==> config.mk <==
export PLATFORM = asap7
export DESIGN_NAME = d2d_link_tx_framer
export DESIGN_NICKNAME = d
export VERILOG_FILES = /design/src/rtl/d2d_link_tx_framer.sv
export SDC_FILE = /design/constraint.sdc
export NUM_CORES = 1
export LEC_CHECK = 0
export BUFFER_PORTS_ARGS = -buffer_cell BUFx2_ASAP7_75t_R
export CAP_MARGIN = 30
export CORE_MARGIN = 1
export CORE_UTILIZATION = 40
export CORNER = TC
export CTS_CLUSTER_SIZE = 16
export DETAILED_ROUTE_END_ITERATION = 16
export GPL_TIMING_DRIVEN = 0
export PLACE_DENSITY = 0.69
export SLEW_MARGIN = 5
export SYNTH_ARGS = -nofsm -noshare
export SYNTH_HDL_FRONTEND = slang
export SYNTH_SLANG_ARGS = --single-unit
export TNS_END_PERCENT = 20
==> constraint.sdc <==
# times in ps, capacitances in fF
create_clock -name clock -period 320 [get_ports clock]
set_input_delay 16 -clock clock [delete_from_list [all_inputs] [get_ports clock]]
set_output_delay 16 -clock clock [all_outputs]
set_load 5 [all_outputs]
==> src/rtl/d2d_link_tx_framer.sv <==
// Word-to-byte framer for the die-to-die TX link: small input FIFO feeding an 8-beat frame serializer.
// Optional macro D2D_TX_CRC8_EN selects a CRC-8 (poly 0x07) check byte instead of the XOR check byte.
module d2d_link_tx_framer #(
    parameter int          DEPTH     = 2,
    parameter logic [3:0]  HDR_MAGIC = 4'h5
) (
    input  logic        clock,
    input  logic        reset,
    input  logic [31:0] srcData,
    input  logic [15:0] srcAddr,
    input  logic        srcValid,
    output logic        srcReady,
    output logic [7:0]  linkData,
    output logic        linkValid,
    input  logic        linkReady,
    output logic        linkSof,
    output logic        linkEof,
    output logic        busy,
    output logic [15:0] frameCount
);

    localparam int AW = (DEPTH > 1) ? $clog2(DEPTH) : 1;
    localparam int CW = AW + 1;

    typedef enum logic {S_IDLE, S_SEND} state_t;

    state_t          r_state;
    state_t          w_state_next;
    logic [31:0]     r_mem_data [DEPTH];
    logic [15:0]     r_mem_addr [DEPTH];
    logic [AW-1:0]   r_wr_ptr;
    logic [AW-1:0]   r_rd_ptr;
    logic [CW-1:0]   r_count;
    logic [3:0]      r_seq;
    logic [15:0]     r_frame_count;
    logic [2:0]      r_beat;
    logic [63:0]     r_frame;

    logic            w_fifo_empty;
    logic            w_fifo_full;
    logic            w_push;
    logic            w_pop;
    logic            w_accept;
    logic            w_last;
    logic [3:0]      w_hdr_seq;
    logic [55:0]     w_body;
    logic [7:0]      w_body_bytes [7];
    logic [7:0]      w_check;
    logic [5:0]      w_shift;

    function automatic logic [7:0] check_byte(input logic [7:0] bytes [7]);
        logic [7:0] c;
        c = 8'h00;
`ifdef D2D_TX_CRC8_EN
        for (int i = 0; i < 7; i++) begin
            c = c ^ bytes[i];
            for (int k = 0; k < 8; k++) begin
                c = c[7] ? ((c << 1) ^ 8'h07) : (c << 1);
            end
        end
`else
        for (int i = 0; i < 7; i++) begin
            c = c ^ bytes[i];
        end
`endif
        return c;
    endfunction

    assign w_fifo_empty = (r_count == '0);
    assign w_fifo_full  = (r_count == CW'(DEPTH));
    assign srcReady     = !reset && !w_fifo_full;
    assign w_push       = srcValid && srcReady;
    assign w_accept     = linkValid && linkReady;
    assign w_last       = w_accept && (r_beat == 3'd7);
    assign w_pop        = !w_fifo_empty && ((r_state == S_IDLE) || w_last);

    // A pop in SEND only happens as the previous frame retires, so its header takes the next seq.
    assign w_hdr_seq = (r_state == S_SEND) ? (r_seq + 4'd1) : r_seq;
    assign w_body    = {HDR_MAGIC, w_hdr_seq, r_mem_addr[r_rd_ptr], r_mem_data[r_rd_ptr]};

    generate
        for (genvar gi = 0; gi < 7; gi++) begin : g_body_bytes
            assign w_body_bytes[gi] = w_body[55-8*gi -: 8];
        end
    endgenerate

    assign w_check = check_byte(w_body_bytes);
    assign w_shift = {3'd7 - r_beat, 3'b000};

    always_ff @(posedge clock) begin
        if (w_push) begin
            r_mem_data[r_wr_ptr] <= srcData;
            r_mem_addr[r_wr_ptr] <= srcAddr;
        end
    end

    always_ff @(posedge clock) begin
        if (reset) begin
            r_wr_ptr      <= '0;
            r_rd_ptr      <= '0;
            r_count       <= '0;
            r_seq         <= 4'd0;
            r_frame_count <= 16'd0;
            r_beat        <= 3'd0;
            r_frame       <= 64'd0;
        end else begin
            if (w_push) r_wr_ptr <= r_wr_ptr + AW'(1);
            if (w_pop)  r_rd_ptr <= r_rd_ptr + AW'(1);
            r_count <= r_count + CW'(w_push) - CW'(w_pop);
            if (w_pop) begin
                r_frame <= {w_body, w_check};
                r_beat  <= 3'd0;
            end else if (w_accept) begin
                r_beat  <= r_beat + 3'd1;
            end
            if (w_last) begin
                r_seq         <= r_seq + 4'd1;
                r_frame_count <= r_frame_count + 16'd1;
            end
        end
    end

    always_ff @(posedge clock) begin
        if (reset) r_state <= S_IDLE;
        else       r_state <= w_state_next;
    end

    always_comb begin
        w_state_next = r_state;
        case (r_state)
            S_IDLE:  if (!w_fifo_empty) w_state_next = S_SEND;
            S_SEND:  if (w_last && w_fifo_empty) w_state_next = S_IDLE;
            default: w_state_next = S_IDLE;
        endcase
    end

    always_comb begin
        linkValid = (r_state == S_SEND);
        linkData  = 8'h00;
        linkSof   = 1'b0;
        linkEof   = 1'b0;
        if (r_state == S_SEND) begin
            linkData = r_frame[w_shift +: 8];
            linkSof  = (r_beat == 3'd0);
            linkEof  = (r_beat == 3'd7);
        end
    end

    assign busy       = !w_fifo_empty || (r_state == S_SEND);
    assign frameCount = r_frame_count;

endmodule

### After elaboration in Yosys (flattened, before gate mapping)

Memory sizes are Yosys's and may differ from the RTL's. A register that Yosys moved wholly into a read port is not among the register bits.
Cells that the tools add are included.

* bits in read-only memories: 0
* memories kept: 2
* memory bits (writable): 96
* logic and storage cells: 55
* latch bits: 0
* register bits after elaboration: 89
* bits of input ports: 52

Memories
* r_mem_data: words 2, bits a word 32, rd ports 1, clocked after Yosys merged registers in 1, write ports 1, RTL line 29 `logic [31:0] r_mem_data [DEPTH];`
* r_mem_addr: words 2, bits a word 16, rd ports 1, clocked after Yosys merged registers in 1, write ports 1, RTL line 30 `logic [15:0] r_mem_addr [DEPTH];`

* muxes and demuxes: 13
* reductions and logical operators: 14
* shifts and indexed selects: 1
* div/mod/pow operators: 0
* equality and inequality tests: 2
* bitwise operators: 7
* $add $sub $neg: 8
* $lt $le $gt $ge: 0
* $mul: 0

Operator list (number)
* $shiftx 64x7->8: 1
* $xor 8x8->8: 5
* $add 16x1->16 const B: 1
* $mux 1: 10
* $mux 8: 1
* $xor 7x8->8: 1
* $logic_and 1x1->1: 6
* $add 4x1->4 const B: 1
* $mux 4: 1
* $add 3x1->3 const B: 1
* $eq 3x3->1 const B: 1
* $logic_not 1->1: 3
* $logic_not 3->1: 1
* $sub 3x3->3 const A: 1
* $add 1x1->1 const B: 2
* $add 2x1->2: 1
* $eq 2x2->1 const B: 1
* $logic_not 2->1: 1
* $logic_or 1x1->1: 2
* $pmux 1 s2: 1
* $reduce_or 2->1: 1
* $sub 2x1->2: 1
* $not 1->1: 1

### Longest topological paths before layout

Gate-level depths: netlist (run 1).

* depth in word-level cells: 8
* gate-level depth with buffers: 9
* depth with buffers taken out: 6

### Least setup slack after synthesis (run 1)

Ideal clock, no wire load.

* path type: register -> register
* from: register r_state, in the netlist linkValid
* to: register r_frame_count[15], in the netlist frameCount[15]
* data arrival time: 316.8 ps
* cell stages (with the launch flop): 8
* clock period less this slack: 334.0 ps
* path slack: -14.0 ps
* cell sequence: DFFHQNx1 BUFx6f OR4x1 OR5x1 OR5x1 OR3x1 XNOR2x1 AND2x2

* cells in the longest elaborated chain, start to end: 2

Ends and longest elaborated chain
* from (decl): RTL line 27 `state_t r_state;`
* from (signal assigned): RTL line 125 `else r_state <= w_state_next;`
* $logic_and 1x1->1: RTL line 73 `assign w_accept = linkValid && linkReady;`
* $logic_and 1x1->1: RTL line 74 `assign w_last = w_accept && (r_beat == 3'd7);`
* to (signal assigned): RTL line 118 `r_frame_count <= r_frame_count + 16'd1;`
* to (decl): RTL line 35 `logic [15:0] r_frame_count;`

No other way between the ends.
A chain may end at the register's enable or synchronous reset.

### Worst setup path after layout (run 1)

* from: register r_beat[1]
* to: output linkData[6]

* cells in the longest elaborated chain, start to end: 3

Ends and longest elaborated chain
* from (decl): RTL line 36 `logic [2:0] r_beat;`
* from (signal assigned): RTL line 114 `r_beat <= r_beat + 3'd1;`
* $sub 3x3->3: RTL line 88 `assign w_shift = {3'd7 - r_beat, 3'b000};`
* $shiftx 64x7->8: RTL line 143 `linkData = r_frame[w_shift +: 8];`
* $mux 8: RTL line 142 `if (r_state == S_SEND) begin`
* to (decl): RTL line 13 `output logic [7:0] linkData,`

No other way between the ends.

==> key figures, run 1 <==
Outcome
  – Status: finished with violations
  – Failing checks: negative setup slack

CTS
  – H-tree lvl count: 4
  – CTS tree: built
  – TritonCTS Sinks: 186
  – Clk Latency, worst-skew pair: 89 ps
  – Clock Pin Slew Worst Setup and Hold Paths: 20 ps
  – Root Buffer: BUFx4
  – Clock Path Buffers: 2
  – Cts bufs inserted: 17

Logic synthesis
  – YS warnings: 1
  – Async S/R FF share, synth: 0%
  – Post-synthesis sequential area ratio: 41.99%
  – Synth Net Count: 1031
  – Netlist cell types: 23
  – Synth Area per Inst: 0.1319 sq um
  – Seq cells post-synth: 186
  – Synth top area cells: DFFHQNx1 42%, AO21x1 10%, OA211x2 7.3%, NOR2x1 6.8%, XNOR2x2 6.2%
  – Synth top cells by count: 186 x DFFHQNx1, 147 x AO21x1, 101 x NOR2x1, 85 x NAND2x1, 81 x OA211x2
  – Count leader, synth: DFFHQNx1
  – Top cell type's share of synthesized area: 41.99%
  – Ys flop type: DFFHQNx1
  – Cell taking the most area after synthesis: DFFHQNx1
  – Post-Syn Instances: 979
  – Synth Cell Area: 129.2 sq um

Timing
  – Final WS setup: -38.93 ps
  – Hold Fails Final Rpt: 0
  – Slew headroom: 75.13%
  – Max Freq: 2.786 GHz
  – Slew Limit Fails: 0
  – Fin Setup TNS: -418.7 ps
  – RSZ-0062 raised after global routing: true
  – Setup-failing EPs final: 47
  – Smallest hold slack: 3.032 ps
  – Worst Max-Slew Pin Slew: 79.59 ps
  – Skew final: 7.766 ps
  – Crit path time final: 358.9 ps
  – Part of the cycle the worst path needs: 112.2%

Die
  – CORE AREA: 319.5 sq um
  – Io pins: 81
  – Initial Utilization: 40.43%
  – Die width: 19.97 microns
  – Die Span Y: 19.97 microns
  – Die area: 398.8 sq um
  – Num rows: 66

Layout
  – Final instance area: 164.8 sq um
  – Diodes inserted: 0
  – Synth-to-Final Area Change: 27.62%
  – # fillers: 1581
  – Layout cell share with drive strength beyond 1: 49.28%
  – Final Util: 51.60%
  – Layout Nets: 1356

Setup path
  – Reg2reg start: linkValid
  – Worst Path Arrival: 343 ps
  – Critical Path Sink Type: primary output
  – Flop-to-flop setup slack: -22 ps
  – Reg-to-Reg End: frameCount[15]
  – Critical setup path kind: register to primary output
  – Startpoint types: register
  – Critical Path RT: 304 ps
  – Crit Path Max Fanout: 6
  – R2r worst-path depth: 7

Power and ir drop
  – Logic pwr share: 45.3%
  – Pwr dens: 20570 nW/um^2
  – Cell Int Power: 2296 uW
  – Clock network fraction of design power: 19.9%
  – Worst vdd ir: 7.504 mV
  – Switch share: 32.28%
  – Sw Pwr: 1095 uW
  – Pleak: 0.1529 uW
  – Seq pwr share: 34.9%

Worst hold path
  – Hold endpoint: r_mem_data[1][4]
  – Worst Hold Path Cells: 5
  – HP Class: input pin to register
  – HP Start: srcData[4]

Routing
  – Routed wl M3: 1.511 mm
  – 1st-pass router iterations: 4
  – Total wire length: 3.103 mm
  – DR WL M4: 257 microns
  – Iteration-0 DRC Markers: 206
  – DR vias: 9808
  – ANT nets after route: 0
  – Vias/cell: 6.769
  – DR DRC count: 0
  – WL/cell: 2.141 microns
  – Routed M2 length: 1.273 mm

Place
  – Placed Area: 138.8 sq um
  – Routability cong.: 0.5703
  – HPWL after DPL: 2.165 mm
  – IO buf count: 79

GRT
  – Global-route wire length before repair: 4.672 mm
  – Grt ovf: 0
  – Gr usage total: 9.285%
  – Vias in the first global route: 8901
  – Largest net degree at the start of global routing: 18

Flow run
  – # Max-Cap Violations: 0
[cell families after synthesis]
kind of cell	Yosys count	share of synthesized area, %
flip-flops	186	41.99
XOR/XNOR	65	8.082
buffers and inverters	131	6.073
AND/OR/NAND/NOR	326	22.25
AO/OA/AOI/OAI	271	21.61
[power groups by stage]
stage	logic, uW	registers, uW	clock network [uW]
3_5_place_dp	1400	1210	0
4_1_cts	1480	1180	676
5_1_grt	1600	1190	694
6_report	1540	1180	673
2_1_floorplan	1220	1190	0
3_3_place_gp	1400	1210	0
[worst max-delay path by stage]
stage / slack [ps] / cells after the start / startpoint / endpoint
global placement: -34 / 8 / linkValid / r_count[0]
floorplan: -14 / 7 / linkValid / frameCount[15]
finish: -39 / 7 / r_beat[1] / linkData[6]
CTS: -37 / 7 / r_beat[1] / linkData[6]
global route: -48 / 7 / r_beat[1] / linkData[6]
detailed placement: -36 / 8 / linkValid / r_frame[3]
[layout by cell type, fill, tap and decap left out, types with 22 or more instances in the layout]
master      n
OA211x2    81
BUFx3      28
OR2x2      31
BUFx2     327
AND2x2     49
NAND2x1    82
NOR2x1    101
DFFHQNx1  185
AO21x1    144
AND3x1     25
INVx1      58
XNOR2x2    50
OR3x1      22
[flip-flops by register name (all words and copies together), names as in the netlist, named ones only]
register / count
frameCount: 16
linkValid: 1
r_beat: 3
r_count: 2
r_frame: 61
r_mem_addr: 32
r_mem_data: 64
r_rd_ptr: 1
r_seq: 4
r_wr_ptr: 1
[worst max-delay path: stages, from the launching register on]
cell	delay [ps]
DFFHQNx1	65
BUFx6f	28
BUFx12f	20
NAND2x1	8
OA211x2	36
OR3x1	31
OA211x2	41
BUFx6f	22
[metrics by stage]
| step | setup slack [ps] | total power (uW) | cells |
|---|---|---|---|
| after floorplan | -14.02 | 2407 | 979 |
| after global placement | -34.38 | 2603 | 1190 |
| after detailed placement | -36.09 | 2610 | 1190 |
| after CTS | -36.76 | 3336 | 1435 |
| after global routing | -48.18 | 3482 | 1449 |
| final | -38.93 | 3391 | 1449 |
[routing by layer]
| metal | track usage [%] | up-vias | share of wire [%] |
|---|---|---|---|
| M1 | - | 3902 | - |
| M3 | 18.58 | 514 | 49 |
| M5 | 1.953 | 0 | 1.9 |
| M2 | 22.52 | 5332 | 41 |
| M4 | 2.007 | 60 | 8.3 |
| M7 | 0 | - | 0 |
| M6 | 0 | 0 | 0 |
[what timing repair did]
action | 4_1_cts | 5_1_grt
endpoints found under the hold margin | 121 | 7
endpoints found under the setup margin | 146 | 143
hold buffers | 205 | 4
cloned | 1 | 3
pin swaps | 4 | 10
resized for setup | 52 | 33
setup buffers | 7 | 7
[cell type report]
cell class,instances,area (sq um),share of cell area (%)
Multi-Input combinational cell,662,67.42,40.90
Inverter,61,2.741,1.663
Clock buffer,23,5.526,3.352
Buffer,70,6.532,3.963
Tap cell,132,3.849,2.335
Sequential cell,186,54.25,32.91
Clock inverter,9,1.400,0.8491
Timing Repair Buffer,306,23.12,14.03
Power figures use the tool's default switching activity.
==> inputs of run 2 (changes only) <==
PLACE_DENSITY = 0.67   (was 0.69)
clock period = 435 ps   (was 320 ps; I/O delays follow)
==> key figures, run 2 (synthesis results as in run 1) <==
Worst hold path
  – Worst Hold Path Cells: 5 (unchanged)
  – HP Class: input pin to register

Power and ir drop
  – Pleak: 0.1409 uW (-7.8%)
  – Pwr dens: 14990 nW/um^2 (-27%)
  – Worst vdd ir: 4.695 mV (-37%)

Setup path
  – Worst path cell trace: BUFx2, BUFx2, NAND2x1, OA211x2, OR3x1, OA211x2, BUFx2
  – Worst path top cell family by delay: buffers and inverters
  – Crit Path Max Fanout: 10 (+4)
  – Cell with the most instances on the worst path: BUFx2
  – Worst Path Arrival: 385 ps (+42 ps)
  – CP max stage delay: 56 ps (-9 ps)
  – R2r worst-path depth: 8 (+1)
  – Critical Path Sink Type: primary output
  – Critical Path RT: 413 ps (+109 ps)
  – Slowest CP cell: DFFHQNx1
  – Critical setup path kind: register to primary output
  – Startpoint types: register
  – Critical path depth: 7 (unchanged)
  – Buffers & Inverters on Critical Path: 3 (unchanged)

Timing
  – Slew headroom: 72.68% (-2.4 points)
  – Crit path time final: 406.7 ps
  – Fin Setup TNS: 0 ps (+418.7 ps)
  – Setup-failing EPs final: 0 (-100%)
  – RSZ-0062 raised after global routing: false
  – Skew final: 8.414 ps (+0.6471 ps)
  – Smallest hold slack: 3.303 ps (+0.2716 ps)
  – Worst Max-Slew Pin Slew: 87.41 ps (+7.819 ps)
  – Max Freq: 2.459 GHz
  – Hold Fails Final Rpt: 0 (unchanged)
  – Slew Limit Fails: 0 (unchanged)
  – Part of the cycle the worst path needs: 93.49%
  – Final WS setup: 28.32 ps (+67.25 ps)

GRT
  – Global-route wire length before repair: 4.651 mm (-0.45%)
  – Largest net degree at the start of global routing: 22 (+4)
  – Grt ovf: 0 (unchanged)
  – Vias in the first global route: 8880 (-0.24%)
  – Gr usage total: 9.146% (-0.14 points)

CTS
  – Clk Latency, worst-skew pair: 89 ps (about the same)
  – Cts-stage hold buffer count: 198 (-3.4%)
  – Post-CTS sizing: 0 (-100%)
  – Setup Fix Bufs, Post-CTS: 0 (-7)
  – H-tree lvl count: 4 (unchanged)
  – Cts bufs inserted: 17 (unchanged)
  – CTS tree: built
  – Clock Pin Slew Worst Setup and Hold Paths: 25 ps (+5 ps)
  – Clock Path Buffers: 2 (unchanged)
  – TritonCTS Sinks: 186 (unchanged)
  – Root Buffer: BUFx4

Routing
  – Total wire length: 3.007 mm (-3.1%)
  – DR vias: 9521 (-2.9%)
  – Iteration-0 DRC Markers: 153 (-26%)
  – WL/cell: 2.112 microns (-1.4%)
  – ANT nets after route: 0 (unchanged)
  – DR DRC count: 0 (unchanged)
  – Vias/cell: 6.686 (-1.2%)
  – 1st-pass router iterations: 4 (unchanged)

Place
  – IO buf count: 79 (unchanged)
  – Routability cong.: 0.5750 (+0.82%)
  – HPWL after DPL: 2.165 mm (about the same)
  – DP Worst Slack: 73.95 ps (+110.0 ps)

Layout
  – Layout cell share with drive strength beyond 1: 47.52% (-1.8 points)
  – Largest registers: r_mem_data x64, r_frame x61, r_mem_addr x32
  – # fillers: 1621 (+2.5%)
  – Layout Nets: 1331 (-1.8%)
  – Synth-to-Final Area Change: 25.08%
  – Register with the most flip-flops: r_mem_data
  – Largest register FFs: 64 (unchanged)
  – Most frequent cells in the layout: 350 x BUFx2, 186 x DFFHQNx1, 147 x AO21x1
  – Diodes inserted: 0 (unchanged)
  – Leading cell type in the layout, fill and taps excluded: BUFx2

Die
  – Die width: 19.97 microns (unchanged)
  – Num rows: 66 (unchanged)
  – Io pins: 81 (unchanged)
  – Die Span Y: 19.97 microns (unchanged)
  – Die area: 398.8 sq um (unchanged)
  – Initial Utilization: 40.43% (unchanged)
  – CORE AREA: 319.5 sq um (unchanged)

Flow run
  – # Max-Cap Violations: 0 (unchanged)

Outcome
  – Status: completed
## run 2: cell types whose count changed in the layout (fill, tap and decap cells not counted), sizes merged
cell,before,now
BUF,399,369
CKINVDC,2,12
INV,68,63
## run 2: routing by layer
metal  vias to the layer above  routed length, microns  part of all wire, %  track usage (%)
M1                        3852                       -                    -                -
M2                        5206                    1296                   43            22.82
M3                         407                    1437                   48            18.08
M4                          56                     223                  7.4            1.766
M5                           0                      50                  1.7            1.742
M6                           0                       0                    0                0
M7                           -                       0                    0                0
## run 2: path summary, 6_finish.rpt
| path | from | endpoint | slack [ps] |
|---|---|---|---|
| setup / recovery | r_beat[1] | linkData[6] | 28 |
| hold / removal | srcValid | r_wr_ptr | 3 |
| setup reg to reg | linkValid | r_frame[40] | 68 |
| hold reg to reg | r_frame[60] | r_frame[60] | 57 |
## run 2: layout make-up
| cell class | instances | area (sq um) | area share (%) |
|---|---|---|---|
| Tap cell | 132 | 3.849 | 2.382 |
| Clock inverter | 14 | 4.491 | 2.780 |
| Sequential cell | 186 | 54.24 | 33.57 |
| Inverter | 61 | 2.668 | 1.651 |
| Clock buffer | 18 | 3.572 | 2.211 |
| Buffer | 70 | 5.176 | 3.204 |
| Multi-Input combinational cell | 662 | 67.08 | 41.52 |
| Timing Repair Buffer | 281 | 20.48 | 12.68 |
## run 2: worst reg2reg max path, stage delays in order (launching register included)
cell	delay, ps
DFFHQNx1	55
BUFx6f	25
OR4x1	47
OR2x2	40
AND2x2	33
AOI21x1	47
BUFx2	59
NAND2x1	16
OA211x2	36
## run 2: stage by stage
step                util (%)  power (uW)  std cells  cell area, sq um
floorplan                  -        1770        979             129.2
global placement       43.44        1917       1190             138.8
detailed placement     43.44        1922       1190             138.8
CTS                    50.48        2418       1420             161.3
global route           50.57        2492       1424             161.6
finish                 50.57        2422       1424             161.6
## run 2: report_power, final
part	total, uW	switching (uW)	leakage (uW)	internal [uW]
Clock	452	248	0.00830	204
Combinational	1100	479	0.0905	623
Sequential	868	110	0.0421	757
==> inputs of run 3 (changes only) <==
ABC_AREA = 1   (was default)
==> key figures, run 3 <==
GRT
  – GRT M3 Usage: 17.37% (-0.70 points)
  – Vias in the first global route: 8691 (-2.1%)
  – M2 Usage GRT: 21.97% (-0.86 points)
  – Largest net degree at the start of global routing: 17 (-23%)
  – Global Route M4 Usage: 1.924% (+0.16 points)
  – Grt ovf: 0 (unchanged)
  – Grt peak-use layer: M2
  – Gr usage total: 8.834% (-0.31 points)
  – Global-route wire length before repair: 4.504 mm (-3.2%)

Logic synthesis
  – Async S/R FF share, synth: 0% (unchanged)
  – Synth top area cells: DFFHQNx1 42%, NAND2x1 7.7%, OA21x2 7.0%, AO21x1 6.1%, XOR2x2 5.4%
  – Ys flop type: DFFHQNx1
  – Synth Area per Inst: 0.1299 sq um (-1.6%)
  – Post-Syn Instances: 1005 (+2.7%)
  – Netlist cell types: 33 (+43%)
  – Synth Net Count: 1057 (+2.5%)
  – Count leader, synth: DFFHQNx1
  – YS warnings: 1 (unchanged)
  – Post-synthesis sequential area ratio: 41.55% (-0.44 points)
  – Top cell type's share of synthesized area: 41.55% (-0.44 points)
  – Seq cells post-synth: 186 (unchanged)
  – Cell taking the most area after synthesis: DFFHQNx1
  – Synth top cells by count: 186 x DFFHQNx1, 150 x INVx1, 115 x NAND2x1, 91 x AO21x1, 90 x OA21x2
  – Synth Cell Area: 130.5 sq um (+1.1%)

CTS
  – TritonCTS Sinks: 186 (unchanged)
  – H-tree lvl count: 4 (unchanged)
  – CTS tree: built
  – Setup Fix Bufs, Post-CTS: 0 (unchanged)
  – Root Buffer: BUFx4
  – Clk Latency, worst-skew pair: 88 ps (about the same)
  – Clock Pin Slew Worst Setup and Hold Paths: 19 ps (-6 ps)
  – Clock Path Buffers: 2 (unchanged)
  – Cts bufs inserted: 17 (unchanged)

Place
  – HPWL after DPL: 2.116 mm (-2.3%)
  – IO buf count: 80 (+1.3%)
  – Routability cong.: 0.5855 (+1.8%)
  – Placed Area: 140.2 sq um (+1.0%)

Power and ir drop
  – Pwr dens: 17740 nW/um^2 (+18%)
  – Pleak: 0.1405 uW (-0.33%)
  – Worst vdd ir: 4.718 mV (+0.48%)

Worst hold path
  – HP Start: srcData[6]
  – Hold endpoint: r_mem_data[0][6]
  – Worst Hold Path Cells: 5 (unchanged)
  – HP Class: input pin to register

Setup path
  – Critical setup path kind: register to primary output
  – Critical path depth: 7 (unchanged)
  – Cell with the most instances on the worst path: BUFx2
  – Worst path top cell family by delay: buffers and inverters
  – Critical Path RT: 413 ps (about the same)
  – Flop-to-flop setup slack: 120 ps (+51 ps)
  – Startpoint types: register
  – CP max stage delay: 74 ps (+18 ps)
  – Reg2reg start: r_beat[1]
  – R2r worst-path depth: 8 (unchanged)
  – Critical Path Sink Type: primary output
  – Buffers & Inverters on Critical Path: 3 (unchanged)
  – Worst Path Arrival: 389 ps (+4 ps)
  – Slowest CP cell: DFFHQNx1
  – Crit Path Max Fanout: 10 (unchanged)
  – Worst path cell trace: INVx1, NOR2x1, BUFx2, AO22x1, OA21x2, AO21x1, BUFx2

Timing
  – Hold Fails Final Rpt: 0 (unchanged)
  – Skew final: 7.230 ps (-1.184 ps)
  – Setup-failing EPs final: 0 (unchanged)
  – Crit path time final: 410.6 ps (+3.967 ps)
  – Slew headroom: 70.62% (-2.1 points)
  – Max Freq: 2.435 GHz (-0.97%)
  – Fin Setup TNS: 0 ps (unchanged)
  – RSZ-0062 raised after global routing: false
  – Slew Limit Fails: 0 (unchanged)
  – Worst Max-Slew Pin Slew: 94.03 ps (+6.615 ps)
  – Part of the cycle the worst path needs: 94.40% (+0.91 points)

Layout
  – Leading cell type in the layout, fill and taps excluded: BUFx2
  – Synth-to-Final Area Change: 20.95%
  – Layout Nets: 1317 (-1.1%)
  – Largest register FFs: 64 (unchanged)
  – Diodes inserted: 0 (unchanged)
  – Largest registers: r_mem_data x64, r_frame x61, r_mem_addr x32
  – Register with the most flip-flops: r_mem_data
  – # fillers: 1619 (-0.12%)
  – Final instance area: 157.9 sq um (-2.3%)
  – Layout cell share with drive strength beyond 1: 42.99% (-4.5 points)
  – Most frequent cells in the layout: 281 x BUFx2, 186 x DFFHQNx1, 150 x INVx1

Routing
  – WL/cell: 2.063 microns (-2.3%)
  – DR WL M4: 223 microns (unchanged)
  – Total wire length: 2.907 mm (-3.3%)
  – Vias/cell: 6.707 (+0.31%)
  – Routed M2 length: 1.260 mm (-2.8%)
  – ANT nets after route: 0 (unchanged)
  – Iteration-0 DRC Markers: 150 (-2.0%)
  – Routed wl M3: 1.374 mm (-4.4%)
  – DR DRC count: 0 (unchanged)
  – 1st-pass router iterations: 4 (unchanged)
  – DR vias: 9450 (-0.75%)

Flow run
  – # Max-Cap Violations: 0 (unchanged)

Die
  – Num rows: 66 (unchanged)
  – Die area: 402.6 sq um (+0.95%)
  – CORE AREA: 321.4 sq um (+0.60%)
  – Die Span Y: 20.06 microns (+0.48%)
  – Die width: 20.06 microns (+0.48%)
  – Initial Utilization: 40.61% (+0.18 points)
  – Io pins: 81 (unchanged)

Outcome
  – Status: completed
run 3: per-stage QoR:
step                      instances  total power [uW]  util [%]  hold WS (ps)  setup WS, ps
after floorplan                1005              2097         -         31.76         155.6
after global placement         1217              2265     43.63         50.50         119.2
after detailed placement       1217              2273     43.63         50.64         121.1
after CTS                      1405              2802     49.03        0.7215         26.10
after global routing           1409              2887     49.12       0.04590         8.204
final                          1409              2801     49.12         2.565         24.35
run 3: layer usage:
layer | vias to the layer above | share of wire, %
M1 | 3786 | -
M2 | 5205 | 43
M3 | 410 | 47
M4 | 49 | 7.7
M5 | 0 | 1.7
M6 | 0 | 0
M7 | - | 0
run 3: where the power goes:
group | internal (uW) | switching (uW) | total [uW]
registers | 863 | 95.8 | 959
clock network | 267 | 193 | 461
logic | 744 | 636 | 1380
run 3: cells by family after synthesis:
kind of cell,Yosys count,share of synthesized area [%]
flip-flops,186,41.55
AO/OA/AOI/OAI,302,25.43
XOR/XNOR,49,6.020
buffers and inverters,213,9.483
AND/OR/NAND/NOR,255,17.51
run 3: what timing repair did:
item                                   CTS  global route
resized for setup                        0             0
endpoints found under the hold margin  113             4
hold buffers                           157             4
run 3: layout make-up:
class	instances	area (sq um)	area share [%]
inverter	154	6.809	4.312
sequential	186	54.24	34.35
tap	132	3.849	2.438
clock buffer	26	5.468	3.463
clock inverter	5	0.4666	0.2955
timing repair buffer	241	17.57	11.13
multi-input combinational	606	63.92	40.48
buffer	59	5.570	3.528
run 3: worst max-delay path by stage:
stage | start | to | slack [ps]
2_1_floorplan | r_beat[1] | r_frame[7] | 156
3_3_place_gp | r_beat[0] | linkData[1] | 119
3_5_place_dp | r_beat[0] | linkData[1] | 121
4_1_cts | r_beat[1] | linkData[4] | 26
5_1_grt | r_beat[0] | linkData[2] | 8
6_report | r_beat[1] | linkData[4] | 24
run 3: worst reg2reg max path, delay by kind of cell, from the launching register on:
family          cells  stage delay, ps
compound gates      3              68
buf+inv             3             101
flops               1              74
simple gates        2              58
